--- config.mk ---
export PLATFORM = ihp-sg13g2
export DESIGN_NAME = uart_tx_flat
export DESIGN_NICKNAME = d
export VERILOG_FILES = /design/src/rtl/uart_tx_if.sv /design/src/rtl/uart_tx.sv /design/src/flat_wrapper.sv
export SDC_FILE = /design/constraint.sdc
export NUM_CORES = 1
export LEC_CHECK = 0
export ABC_AREA = 1
export BUFFER_PORTS_ARGS = -buffer_cell sg13g2_buf_2
export CORE_MARGIN = 24
export CORE_UTILIZATION = 35
export DETAILED_ROUTE_END_ITERATION = 10
export GPL_ROUTABILITY_DRIVEN = 0
export PLACE_DENSITY = 0.66
export SLEW_MARGIN = 5
export SYNTH_ARGS = -nofsm -noshare
export SYNTH_HDL_FRONTEND = slang
export SYNTH_SLANG_ARGS = --single-unit
--- constraint.sdc ---
create_clock -name sys_clk -period 1.6 [get_ports sys_clk]
set_clock_uncertainty 0.15 [all_clocks]
set_input_delay 0.32 -clock sys_clk [delete_from_list [all_inputs] [get_ports sys_clk]]
set_output_delay 0.32 -clock sys_clk [all_outputs]
set_load 0.02 [all_outputs]
--- src/rtl/uart_tx_if.sv ---
// Write-side bus of the UART transmitter.
//   data_in    : byte to queue for transmission
//   data_wr    : write strobe, accepted on an edge where fifo_full is low
//   fifo_full  : transmit FIFO holds its full capacity
//   fifo_empty : transmit FIFO holds no words
//   overflow   : one-cycle pulse when a write was dropped because the FIFO was full
// The master modport is the producer of bytes; the slave modport is the transmitter.
interface uart_tx_if;
  logic [7:0] data_in;
  logic       data_wr;
  logic       fifo_full;
  logic       fifo_empty;
  logic       overflow;

  modport master (
    output data_in,
    output data_wr,
    input  fifo_full,
    input  fifo_empty,
    input  overflow
  );

  modport slave (
    input  data_in,
    input  data_wr,
    output fifo_full,
    output fifo_empty,
    output overflow
  );
endinterface

--- src/rtl/uart_tx.sv ---
// UART transmitter with a small transmit FIFO.
// Sends 8N1 frames (start 0, 8 data bits LSB first, stop 1), each bit held for
// CLKS_PER_BIT cycles of sys_clk. Bytes are latched from the FIFO only when a frame
// starts, so writes never disturb the frame on the line.
// Ports:
//   sys_clk : system clock, rising edge
//   reset   : synchronous active-high reset; aborts any frame and empties the FIFO
//   bus     : write-side interface (data_in, data_wr, fifo_full, fifo_empty, overflow)
//   TX      : serial line, idle high, driven straight from a flop
//   tx_busy : high whenever the transmitter is not idle
module uart_tx #(
  parameter int unsigned CLKS_PER_BIT = 16,
  parameter int unsigned FIFO_DEPTH   = 4
) (
  input  logic     sys_clk,
  input  logic     reset,
  uart_tx_if.slave bus,
  output logic     TX,
  output logic     tx_busy
);

  localparam int unsigned AW = (FIFO_DEPTH > 1) ? $clog2(FIFO_DEPTH) : 1;
  localparam int unsigned CW = AW + 1;
  localparam logic [CW-1:0] FullCnt = CW'(FIFO_DEPTH);
  localparam logic [15:0]   LastCnt = 16'(CLKS_PER_BIT - 1);

  localparam logic [1:0] IDLE  = 2'd0;
  localparam logic [1:0] START = 2'd1;
  localparam logic [1:0] DATA  = 2'd2;
  localparam logic [1:0] STOP  = 2'd3;

  logic [7:0]    mem_q [FIFO_DEPTH];
  logic [AW-1:0] wptr_q, wptr_d;
  logic [AW-1:0] rptr_q, rptr_d;
  logic [CW-1:0] count_q, count_d;
  logic          overflow_q, overflow_d;

  logic [1:0]    state_q, state_d;
  logic [15:0]   bitcnt_q, bitcnt_d;
  logic [2:0]    bitidx_q, bitidx_d;
  logic [7:0]    shift_q, shift_d;
  logic          tx_q, tx_d;

  logic          full, empty, push, pop, terminal;

  // Flags come from the registered count only, so data_wr never reaches them.
  assign full     = (count_q == FullCnt);
  assign empty    = (count_q == '0);
  assign terminal = (bitcnt_q == LastCnt);

  // A write while full is dropped even if a pop frees a slot on the same edge.
  assign push = bus.data_wr && !full;

  always_comb begin
    state_d  = state_q;
    bitcnt_d = bitcnt_q;
    bitidx_d = bitidx_q;
    shift_d  = shift_q;
    tx_d     = tx_q;
    pop      = 1'b0;

    case (state_q)
      IDLE: begin
        tx_d     = 1'b1;
        bitcnt_d = '0;
        if (!empty) begin
          pop      = 1'b1;
          shift_d  = mem_q[rptr_q];
          state_d  = START;
          tx_d     = 1'b0;
        end
      end
      START: begin
        if (terminal) begin
          bitcnt_d = '0;
          bitidx_d = '0;
          state_d  = DATA;
          tx_d     = shift_q[0];
        end else begin
          bitcnt_d = bitcnt_q + 16'd1;
        end
      end
      DATA: begin
        if (terminal) begin
          bitcnt_d = '0;
          shift_d  = {1'b0, shift_q[7:1]};
          bitidx_d = bitidx_q + 3'd1;
          if (bitidx_q == 3'd7) begin
            state_d = STOP;
            tx_d    = 1'b1;
          end else begin
            // Next bit is the one that shifts into position 0.
            tx_d = shift_q[1];
          end
        end else begin
          bitcnt_d = bitcnt_q + 16'd1;
        end
      end
      STOP: begin
        if (terminal) begin
          bitcnt_d = '0;
          if (!empty) begin
            // Chain straight into the next frame with no idle gap.
            pop     = 1'b1;
            shift_d = mem_q[rptr_q];
            state_d = START;
            tx_d    = 1'b0;
          end else begin
            state_d = IDLE;
            tx_d    = 1'b1;
          end
        end else begin
          bitcnt_d = bitcnt_q + 16'd1;
        end
      end
      default: begin
        state_d  = IDLE;
        bitcnt_d = '0;
        tx_d     = 1'b1;
      end
    endcase
  end

  always_comb begin
    wptr_d     = push ? wptr_q + AW'(1) : wptr_q;
    rptr_d     = pop  ? rptr_q + AW'(1) : rptr_q;
    count_d    = count_q + CW'(push) - CW'(pop);
    overflow_d = bus.data_wr && full;
  end

  always_ff @(posedge sys_clk) begin
    if (reset) begin
      state_q    <= IDLE;
      bitcnt_q   <= '0;
      bitidx_q   <= '0;
      shift_q    <= '0;
      tx_q       <= 1'b1;
      wptr_q     <= '0;
      rptr_q     <= '0;
      count_q    <= '0;
      overflow_q <= 1'b0;
    end else begin
      state_q    <= state_d;
      bitcnt_q   <= bitcnt_d;
      bitidx_q   <= bitidx_d;
      shift_q    <= shift_d;
      tx_q       <= tx_d;
      wptr_q     <= wptr_d;
      rptr_q     <= rptr_d;
      count_q    <= count_d;
      overflow_q <= overflow_d;
    end
  end

  // Storage needs no reset; the pointers and count define what is valid.
  always_ff @(posedge sys_clk) begin
    if (!reset && push) begin
      mem_q[wptr_q] <= bus.data_in;
    end
  end

  assign TX             = tx_q;
  assign tx_busy        = (state_q != IDLE);
  assign bus.fifo_full  = full;
  assign bus.fifo_empty = empty;
  assign bus.overflow   = overflow_q;

endmodule

--- src/flat_wrapper.sv ---
// flat-port wrapper written by rule: the top's interface ports become plain ports
module uart_tx_flat 
#(
  parameter int unsigned CLKS_PER_BIT = 16,
  parameter int unsigned FIFO_DEPTH   = 4
)
  (sys_clk, reset, TX, tx_busy, bus_data_in, bus_data_wr, bus_fifo_full, bus_fifo_empty, bus_overflow);
  uart_tx_if bus_i ();
  input  logic sys_clk;
  input  logic reset;
  output logic TX;
  output logic tx_busy;
  input wire logic [$bits(bus_i.data_in)-1:0] bus_data_in;
  input wire logic [$bits(bus_i.data_wr)-1:0] bus_data_wr;
  output wire logic [$bits(bus_i.fifo_full)-1:0] bus_fifo_full;
  output wire logic [$bits(bus_i.fifo_empty)-1:0] bus_fifo_empty;
  output wire logic [$bits(bus_i.overflow)-1:0] bus_overflow;
  assign bus_i.data_in = bus_data_in;
  assign bus_i.data_wr = bus_data_wr;
  assign bus_fifo_full = bus_i.fifo_full;
  assign bus_fifo_empty = bus_i.fifo_empty;
  assign bus_overflow = bus_i.overflow;
  uart_tx #(.CLKS_PER_BIT(CLKS_PER_BIT), .FIFO_DEPTH(FIFO_DEPTH)) u_core (.sys_clk(sys_clk), .reset(reset), .bus(bus_i), .TX(TX), .tx_busy(tx_busy));
endmodule
Word level (Yosys, flattened, before mapping)
Memory sizes are Yosys's and may differ from the RTL's. A register that Yosys moved wholly into a read port is not among the register bits. Index checks and enable logic that the tools add are counted.

Register bits: 38. Memory bits (writable): 32. Word-level logic and storage cells: 71. Memories kept: 1.

Add/sub/neg operators: 6. Equality and inequality tests: 11. Muxes and demuxes: 29. Reductions and logical operators: 15.

Memory list: u_core.mem_q (depth 4, bits a word 8, rd ports 1, clocked after Yosys merged registers in 1, wr ports 1, line uart_tx.sv:32) `logic [7:0] mem_q [FIFO_DEPTH];`.

Operators with widths (count): 16-bit case mux with 2 select lines (1); 8-bit 2-to-1 mux (3); 8-bit case mux with 3 select lines (1); 16-bit by 1-bit adder with 16-bit output, second input constant (1); 16-bit by 4-bit == test with 1-bit output, second input constant (1); 16-bit 2-to-1 mux (1); 2-bit 2-to-1 mux (7); 1-bit 2-to-1 mux (10); 3-bit AND reduction (3); 2-bit by 1-bit != test with 1-bit output, second input constant (4); 2-bit case mux with 4 select lines (1); 3-bit == test, second input constant (2); 3-bit 2-to-1 mux (2); 3-bit case mux with 2 select lines (1); 5-bit AND reduction (1); 2-bit by 1-bit adder with 2-bit output, second input constant (2); 2-bit == test, second input constant (2); 1-bit case mux with 4 select lines (1); 2-bit nonzero test (2); 3-bit by 1-bit adder with 3-bit output (1); 3-bit by 1-bit adder with 3-bit output, second input constant (1); 1-bit logical AND (3); 3-bit logical NOT (1); 3-bit nonzero test (1); other kinds (7) (8).

Depth between registers and ports, before layout
Gate-level depths: netlist of run 1.

Word-level depth: 6. Mapped depth: 12.

Worst setup path after synthesis of run 1
OpenSTA, ideal clock, no wires.

Path kind: flip-flop to flip-flop. Start: register u_core.bitcnt_q[0]. End: register u_core.count_q[2]. Library setup time: 0.119 ns. Arrival time: 1.234 ns. Setup slack: 0.097 ns. Cell stages (with the launch flop): 11. Path buffers: 0. Path through: dfrbpq_1 nand2_2 nor3_2 nand3_1 nand2_2 nand4_1 xnor2_1 nand2_2 nand3_1 nand2_1 nor2_2.

Cells in the longest elaborated chain, start to end: 4.

RTL lines: from (decl) (line uart_tx.sv:39) `logic [15:0] bitcnt_q, bitcnt_d;`; from (signal assigned) (line uart_tx.sv:144) `bitcnt_q <= bitcnt_d;`; 16-bit by 4-bit == test with 1-bit output (line uart_tx.sv:49) `assign terminal = (bitcnt_q == LastCnt);`; 1-bit 2-to-1 mux (line uart_tx.sv:100) `if (terminal) begin`; 1-bit case mux with 2 select lines (line uart_tx.sv:62) `case (state_q)`; 3-bit by 1-bit subtractor with 3-bit output (line uart_tx.sv:127) `count_d = count_q + CW'(push) - CW'(pop);`; to (signal assigned) (line uart_tx.sv:150) `count_q <= count_d;`; to (decl) (line uart_tx.sv:35) `logic [CW-1:0] count_q, count_d;`.

No other way between the ends. A chain may end at the register's enable or synchronous reset.

Worst setup path after layout of run 1
Start: input bus_data_wr. End: memory u_core.mem_q[2][3].

Cells in the longest elaborated chain, start to end: 4.

RTL lines: from (decl) (line flat_wrapper.sv:14) `input wire logic [$bits(bus_i.data_wr)-1:0] bus_data_wr;`; 1-bit logical AND (line uart_tx.sv:52) `assign push = bus.data_wr && !full;`; 1-bit logical AND (line uart_tx.sv:157) `if (!reset && push) begin`; 1-bit 2-to-1 mux (line uart_tx.sv:157); 1-bit 2-to-1 mux (not written as such) (line uart_tx.sv:158) `mem_q[wptr_q] <= bus.data_in;`; to (decl) (line uart_tx.sv:32).

No other way between the ends.

==> out/results.txt, run 1 <==
Status -> complete, but fails checks
Failing checks -> fanout limit
GRT Residual Overflow -> 0
Hpwl dp -> 7.293 mm
Max Root-Sink Buffers -> 2
Footprint of the multi-input gates -> 0.002277 mm²
Vias in the first global route -> 2,886
Row Count -> 34
Post-Route Utilization -> 0.4455
Metal3 Routed Length -> 3.923 mm
Crit-path max FO -> 8
CTS Buf Count -> 17
Yosys cell types -> 25
Final nets -> 558
Worst Setup EP -> u_core.mem_q[2][3]
Top cell type's share of synthesized area -> 0.5638
Setup tns final -> 0 ps
Largest net degree at the start of global routing -> 17
Finished Cell Area -> 0.007640 mm²
Synth warn -> 1
Most used cell, CP -> buf_2
Length of routed wiring on Metal2 -> 5.651 mm
Leak Pwr -> 0.6233 µW
# fillers -> 1,072
Antenna-violating nets left -> 0
H-tree depth -> 4
Crit path time final -> 1505 ps
Crit. Startpoint -> bus_data_wr
Setup crit end kind -> flop
Maxcap violations -> 0
# setup viols final -> 0
Worst reg2reg endpoint -> u_core.bitcnt_q[8]
RSZ-0062 raised after global routing -> yes
Slowest-stage cell, CP -> dlygate4sd3_1
Vias/cell -> 5.136
HP Class -> in -> reg
Reg clk slew, reported paths -> 30 ps
Post-layout total power -> 5747 µW
Number of antenna violations at the first check in global routing -> 0
Max-fanout violation count -> 1
Core box area -> 0.01715 mm²
Top post-synthesis cells by area -> dfrbpq_1, o21ai_1, nand2_1
Horiz. Die Dim -> 181.7 µm
CP Cell Sequence -> dlygate4sd3_1 > buf_2 > inv_1 > nor2_1 > inv_1 > nor2_1 > nand3_1 > buf_2 > buf_2 > o21ai_1
Die Ht -> 181.7 µm
Maximum vdd drop -> 5.506 mV
TritonRoute pass-1 iters -> 4
Wire per inst -> 17.57 µm
R2R Setup Slk -> 100 ps
Antenna Cells -> 0
Sink Count -> 72
Synthesized flop and latch total -> 72
Worst r2r path cells -> 12
Worst rel slew slack -> 0.9090
PwrDens -> 752.2 mW/mm²
Full die area -> 0.03301 mm²
Via count -> 2,840
Area grow syn2layout -> 22.13%
CTS tree -> done
Worst-skew pair later-pin latency -> 330 ps
# DRC -> 0
Synth Cell Area -> 0.006256 mm²
Fin. max-slew vios -> 0
Most common cell after layout, fill and taps aside -> tiehi
Worst path required time -> 1650 ps
Cells after DPL -> 513
Fmax -> 0.6646 GHz
Worst Tran Pin Value -> 228.2 ps
Placed instance area -> 0.007060 mm²
Most frequent cells in the layout -> tiehi, dfrbpq_1, o21ai_1
Largest stage delay on the critical path -> 350 ps
WP data arrival -> 1550 ps
Mapped Cells -> 409
Starting density of the core -> 0.3648
Final Non-Filler Cells -> 553
Detailed Route Iter0 Violations -> 60
Final Hold Vio Count -> 0
First-pass GRT wire length -> 16.01 mm
IO buf count -> 15
Startpoint types -> input port
Post-synthesis sequential area ratio -> 0.5638
Worst r2r src -> u_core.bitcnt_q[1]
Crit path kind -> in -> reg
Final WL -> 9.716 mm
IO Pins -> 16
Register Area -> 0.003531 mm²
Fin crit share -> 0.9404
Well Taps -> 0
WL Metal4 -> 141 µm
GRT Total Usage -> 0.04125
Synth Area per Inst -> 15.30 µm²
Clk root buf -> buf_4
Ratio of cells with drive above 1 in the final layout -> 0.1031
Area leader, netlist -> dfrbpq_1
==> power by group <==
part           internal (µW)  switching [µW]
clock network            767             488
logic                    478             712
registers               3140             164
==> cells in the mapped netlist, drive strengths merged <==
cell type   n
nand2      59
nor3       26
nor2       45
tiehi       1
dfrbpq     72
nor2b       9
xnor2       1
a21oi      32
and2        1
xor2        2
and3        2
nand2b      2
a221oi      1
buf        17
o21ai      67
a22oi       1
nand3      11
nand4       3
inv        57
==> what timing repair did <==
action	4_1_cts	5_1_grt
endpoints found under the hold margin	1	0
endpoints found under the setup margin	0	11
setup buffers	0	13
gates resized for setup	0	8
hold buffers	2	0
==> layout make-up <==
class / count / area share
tie: 72 / 0.06839
clock buffer: 17 / 0.05129
timing repair buffer: 65 / 0.07385
multi-input combinational: 262 / 0.2980
clock inverter: 8 / 0.005699
sequential: 72 / 0.4621
inverter: 57 / 0.04061
==> sequential cells by signal (all words and copies together), names as in the netlist, named ones only <==
signal and cells:
u_core.bus.overflow 1, u_core.bitcnt_q 16, u_core.bitidx_q 3, u_core.rptr_q 2
u_core.count_q 3, u_core.TX 1, u_core.wptr_q 2, u_core.state_q 2
u_core.mem_q 32, u_core.shift_q 8
==> layer usage <==
layer	global-route usage	vias up	part of all wire
Metal5	0	-	0
Metal4	0	0	0.015
Metal3	0.06552	26	0.40
Metal2	0.1036	1218	0.58
Metal1	-	1596	-
==> worst max-delay path, delay by kind of cell <==
family	cells	cell delay (ps)
buffers and inverters	6	840
and+or+nand+nor	3	300
AOI/OAI and AO/OA	1	90
==> stage by stage <==
step,setup WS (ps),hold WS [ps]
final,95.42,75.19
after global routing,-35.92,64.81
after CTS,33.20,62.09
after detailed placement,52.31,126.0
after global placement,92.69,117.8
after floorplan,96.69,107.9
==> worst min path at each step <==
| stage | slack [ps] | endpoint | cells after the start | startpoint |
|---|---|---|---|---|
| after floorplan | 110 | u_core.bitcnt_q[0] | 1 | u_core.bitcnt_q[0] |
| after global placement | 120 | u_core.bitcnt_q[0] | 1 | u_core.bitcnt_q[0] |
| after detailed placement | 130 | u_core.bitcnt_q[0] | 1 | u_core.bitcnt_q[0] |
| after CTS | 60 | u_core.mem_q[2][5] | 3 | bus_data_in[5] |
| after global routing | 60 | u_core.mem_q[3][5] | 3 | bus_data_in[5] |
| final | 80 | u_core.mem_q[2][4] | 3 | bus_data_in[4] |
==> kinds of logic after synthesis <==
family | after synthesis | share of synthesized area
buffers and inverters | 74 | 0.07222
other | 1 | 0.001160
XOR/XNOR | 3 | 0.006961
flip-flops | 72 | 0.5638
AO/OA/AOI/OAI | 101 | 0.1485
AND/OR/NAND/NOR | 158 | 0.2074
Power figures use the tool's default switching activity.
==> run 2, diff against run 1 <==
- BUFFER_PORTS_ARGS: -buffer_cell sg13g2_buf_2 -> unset
- DONT_BUFFER_PORTS: unset -> 1
- PLACE_DENSITY: 0.66 -> 0.64
==> run 2 against run 1 <==
- the flow finishes with violations (fanout limit, setup timing)
- wire length shrank 0.41%
- cell count down 2.0%
- combinational power about the same
- sequential cell count unchanged
- setup slack lost 110 ps
- sequential power is essentially flat
- power shrank 0.31%
- via count shrank 1.9%
- clock power about the same
- register-to-register slack lost 110 ps
- first-iteration DRC count rose to 2.6 times the previous value
- highest routed layer unchanged
==> out/results.txt, run 2 (synthesized netlist as in run 1, its figures left out) <==
Leak Pwr -> 0.6239 µW
Horiz. Die Dim -> 181.7 µm
IO Pins -> 16
Starting density of the core -> 0.3648
Well Taps -> 0
Combinational Power Share -> 0.202
# DRC -> 0
Switching share of power -> 0.2357
Biggest regs -> u_core.mem_q (32), u_core.bitcnt_q (16), u_core.shift_q (8)
Largest stage delay on the critical path -> 230 ps
# setup viols final -> 1
GRT Total Usage -> 0.04122
Setup tns final -> -10.04 ps
Sink Count -> 72
Fin. max-slew vios -> 0
Antenna-violating nets left -> 0
HP Class -> in -> reg
Most common cell after layout, fill and taps aside -> tiehi
Maximum vdd drop -> 9.877 mV
Hpwl dp -> 7.005 mm
Worst r2r path cells -> 9
Number of antenna violations at the first check in global routing -> 0
PwrDens -> 753.2 mW/mm²
Crit path time final -> 1610 ps
Psw -> 1350 µW
Length of routed wiring on Metal2 -> 5.542 mm
CP Cell Sequence -> nand2_2 > nor3_2 > nand4_1 > nor3_2 > nand4_1 > nor3_2 > nand2_2 > nand2_2 > nor2b_1
Largest net degree at the start of global routing -> 17
Final nets -> 547
Reg clk slew, reported paths -> 30 ps
H-tree depth -> 4
Int Power -> 4379 µW
Worst rel slew slack -> 0.9186
Post-Route Utilization -> 0.4436
Worst-skew pair later-pin latency -> 330 ps
Status -> complete, but fails checks
Full die area -> 0.03301 mm²
IO buf count -> 0
Detailed Route Iter0 Violations -> 158
Sequential power share -> 0.579
Failing checks -> fanout limit, setup timing
WL Metal4 -> 174 µm
# fillers -> 1,073
Clk root buf -> buf_4
Final WS setup -> -10.04 ps
Largest reg by FF count -> u_core.mem_q
Worst path required time -> 1660 ps
Most frequent cells in the layout -> tiehi, dfrbpq_1, o21ai_1
CTS tree -> done
WHS Path Cells -> 2
CTS Buf Count -> 17
TritonRoute pass-1 iters -> 4
Placed instance area -> 0.006877 mm²
Vias in the first global route -> 2,846
Final Hold Vio Count -> 0
Clk network pwr share -> 0.219
First-pass GRT wire length -> 16.02 mm
WP data arrival -> 1670 ps
Slowest-stage cell, CP -> nand4_1
Max FFs per register -> 32
Row Count -> 34
Max Root-Sink Buffers -> 2
CP Depth -> 9
RSZ-0062 raised after global routing -> yes
Fin crit share -> 1.006
Startpoint types -> flop
Die Ht -> 181.7 µm
Metal3 Routed Length -> 3.959 mm
Fmax -> 0.6211 GHz
Wire per inst -> 17.85 µm
Vias/cell -> 5.140
Maxcap violations -> 0
Max-fanout violation count -> 1
Bufs and invs on worst path -> 0
Crit path kind -> reg -> reg
GRT Residual Overflow -> 0
Worst Tran Pin Value -> 204.2 ps
Core box area -> 0.01715 mm²
Family with the most delay on the worst path -> simple AND/OR/NAND/NOR gates
Area grow syn2layout -> 21.61%
Via count -> 2,786
Setup crit end kind -> flop
Finished Cell Area -> 0.007608 mm²
Antenna Cells -> 0
Crit-path max FO -> 5
Final WL -> 9.676 mm
Ratio of cells with drive above 1 in the final layout -> 0.08118
-- run 2: final cells by class --
| cell class | count | area, µm² | area share |
|---|---|---|---|
| flip-flops and latches | 72 | 3531 | 0.4641 |
| multi-input cells | 262 | 2288 | 0.3007 |
| tie cells | 72 | 522.5 | 0.06869 |
| repair buffers | 54 | 517.1 | 0.06797 |
| clock buffers | 17 | 391.9 | 0.05151 |
| inverters | 57 | 313.9 | 0.04126 |
| clock inverters | 8 | 43.55 | 0.005724 |
-- run 2: through the flow --
stage / hold WS (ps) / worst slack, ps / power [µW] / cells
2_1_floorplan: 107.9 / 96.69 / 4139 / 480
3_3_place_gp: 118.3 / 15.17 / 4393 / 494
3_5_place_dp: 128.6 / -6.350 / 4425 / 494
4_1_cts: 4.348 / 39.42 / 5735 / 530
5_1_grt: 13.80 / -115.6 / 6057 / 542
6_report: 17.06 / -10.04 / 5730 / 542
-- run 2: worst register-to-register path, stage delays in order (launching register included) --
cell,delay (ps)
dfrbpq_2,190
nand2_2,70
nor3_2,160
nand4_1,230
nor3_2,120
nand4_1,160
nor3_2,200
nand2_2,90
nand2_2,40
nor2b_1,80
-- run 2: path summary, 6_finish.rpt --
| path | from | end | slack, ps |
|---|---|---|---|
| max | u_core.bitcnt_q[0] | u_core.bitcnt_q[15] | -10 |
| min | bus_data_in[1] | u_core.mem_q[0][1] | 20 |
| max reg2reg | u_core.bitcnt_q[0] | u_core.bitcnt_q[15] | -10 |
| min reg2reg | u_core.mem_q[2][5] | u_core.mem_q[2][5] | 140 |
-- run 2: repair_timing --
item / 4_1_cts / 5_1_grt
pin swaps: 1 / 7
endpoints found under the setup margin: 10 / 43
hold buffers: 7 / 1
endpoints found under the hold margin: 21 / 1
resized for setup: 0 / 10
setup buffers: 4 / 11
-- run 2: layer usage --
layer | vias to the layer above | share of wire | global-route usage
Metal5 | - | 0 | 0
Metal4 | 0 | 0.018 | 0
Metal3 | 33 | 0.41 | 0.06594
Metal2 | 1178 | 0.57 | 0.1030
Metal1 | 1575 | - | -
-- run 2: power by group through the flow --
stage / registers, µW / logic, µW / clock network (µW)
floorplan: 3290 / 854 / 0
global placement: 3330 / 1070 / 0
detailed placement: 3340 / 1080 / 0
CTS: 3320 / 1130 / 1290
global route: 3360 / 1330 / 1370
finish: 3320 / 1160 / 1260
==> run 3, diff against run 2 <==
- CELL_PAD_IN_SITES_DETAIL_PLACEMENT: unset -> 0
- CELL_PAD_IN_SITES_GLOBAL_PLACEMENT: unset -> 1
- PLACE_DENSITY: 0.64 -> 0.75
==> run 3 against run 2 <==
- the run still ends with fanout limit, setup timing unresolved
- clock power about the same
- cell count shrank 0.74%
- sequential power barely moved
- maximum frequency increased by 0.53%
- highest routed layer unchanged
==> out/results.txt, run 3 (synthesized netlist as in run 1, its figures left out) <==
Psw -> 1366 µW
Die Ht -> 181.7 µm
Vias/cell -> 5.112
Largest reg by FF count -> u_core.mem_q
H-tree depth -> 4
Fin. max-slew vios -> 0
Row Count -> 34
Combinational Power Share -> 0.200
Max FFs per register -> 32
Crit-path max FO -> 4
IO Pins -> 16
GRT Residual Overflow -> 0
Fin crit share -> 1.001
Worst Tran Pin Value -> 226.8 ps
Worst rel slew slack -> 0.9096
Final Non-Filler Cells -> 538
Final WS setup -> -1.525 ps
Worst path required time -> 1650 ps
Clk network pwr share -> 0.221
Antenna-violating nets left -> 0
Horiz. Die Dim -> 181.7 µm
Register Area -> 0.003531 mm²
Largest net degree at the start of global routing -> 17
Detailed Route Iter0 Violations -> 84
Hpwl dp -> 7.390 mm
Length of routed wiring on Metal2 -> 5.799 mm
Metal3 Routed Length -> 4.135 mm
Max Root-Sink Buffers -> 2
# fillers -> 1,084
CTS Buf Count -> 17
HP Class -> in -> reg
Maximum vdd drop -> 9.416 mV
Slowest-stage cell, CP -> dfrbpq_2
CTS tree -> done
GRT Total Usage -> 0.04216
Starting density of the core -> 0.3648
Crit path kind -> reg -> reg
Switching share of power -> 0.2384
Footprint of the multi-input gates -> 0.002332 mm²
Worst hold slack -> 16.88 ps
Biggest regs -> u_core.mem_q (32), u_core.bitcnt_q (16), u_core.shift_q (8)
PwrDens -> 758.0 mW/mm²
Finished Cell Area -> 0.007561 mm²
Crit path time final -> 1602 ps
Clk root buf -> buf_4
Full die area -> 0.03301 mm²
Via count -> 2,750
Failing checks -> fanout limit, setup timing
Most common cell after layout, fill and taps aside -> tiehi
WL Metal4 -> 147 µm
Placed instance area -> 0.006889 mm²
# setup viols final -> 1
Leak Pwr -> 0.6240 µW
Area grow syn2layout -> 20.85%
Well Taps -> 0
Largest stage delay on the critical path -> 200 ps
RSZ-0062 raised after global routing -> yes
CP Cell Sequence -> nand2_2 > nor3_2 > nand4_1 > nor3_2 > nand4_1 > nor3_2 > nand2_2 > nand2_2 > nor2b_1
Worst-skew pair later-pin latency -> 330 ps
Number of antenna violations at the first check in global routing -> 0
Post-Route Utilization -> 0.4409
Sequential power share -> 0.579
Antenna Cells -> 0
Top layer in use -> Metal4
Most frequent cells in the layout -> tiehi, dfrbpq_1, o21ai_1
Fmax -> 0.6244 GHz
WP data arrival -> 1650 ps
Reg clk slew, reported paths -> 30 ps
Cells after DPL -> 498
Wire per inst -> 18.74 µm
First-pass GRT wire length -> 16.31 mm
Core box area -> 0.01715 mm²
Final WL -> 10.08 mm
Maxcap violations -> 0
Max-fanout violation count -> 1
IO buf count -> 0
# DRC -> 0
Ratio of cells with drive above 1 in the final layout -> 0.1041
Startpoint types -> flop
Setup crit end kind -> flop
Status -> complete, but fails checks
Sink Count -> 72
Vias in the first global route -> 2,818
TritonRoute pass-1 iters -> 5
Int Power -> 4364 µW
Final nets -> 543
Final Hold Vio Count -> 0
## run 3: per-stage QoR
stage	setup TNS [ps]	setup WS [ps]	total power [µW]
3_3_place_gp	0	57.95	4403
2_1_floorplan	0	96.69	4139
3_5_place_dp	0	39.98	4443
4_1_cts	0	7.347	5739
6_report	-1.525	-1.525	5731
5_1_grt	-321.7	-103.4	6056
## run 3: final cells by class
type | instances | area share
Sequential cell | 72 | 0.4670
Multi-Input combinational cell | 262 | 0.3084
Tie cell | 72 | 0.06911
Timing Repair Buffer | 50 | 0.05568
Clock buffer | 17 | 0.05184
Inverter | 57 | 0.04224
Clock inverter | 8 | 0.005760
## run 3: final timing paths
kind / start / endpoint / slack (ps) / depth (start not counted)
worst max-delay path: u_core.bitcnt_q[0] / u_core.bitcnt_q[15] / -2 / 9
worst min-delay path: bus_data_in[3] / u_core.mem_q[0][3] / 20 / 2
worst max register to register: u_core.bitcnt_q[0] / u_core.bitcnt_q[15] / -2 / 9
worst min register to register: u_core.mem_q[0][2] / u_core.mem_q[0][2] / 140 / 2
## run 3: worst max-delay path: cells and delay by family, from the launching register on
| family | cells | cell delay [ps] |
|---|---|---|
| and+or+nand+nor | 9 | 1140 |
| DFF | 1 | 200 |
## run 3: repair_timing
action,in CTS,in global routing
gates resized for setup,0,27
hold endpoints to repair,12,0
hold buffers,2,0
endpoints found under the setup margin,0,36
setup buffers,0,12
## run 3: power groups by stage
stage / Combinational [µW] / Sequential [µW] / Clock (µW)
global placement: 1070 / 3330 / 0
CTS: 1120 / 3320 / 1300
global route: 1320 / 3360 / 1380
finish: 1150 / 3320 / 1260
floorplan: 854 / 3290 / 0
detailed placement: 1100 / 3340 / 0
## run 3: routing by layer
metal,vias to the layer above,track usage
Metal1,1557,-
Metal2,1163,0.1044
Metal3,30,0.06792
Metal4,0,0.0002688
Metal5,-,0
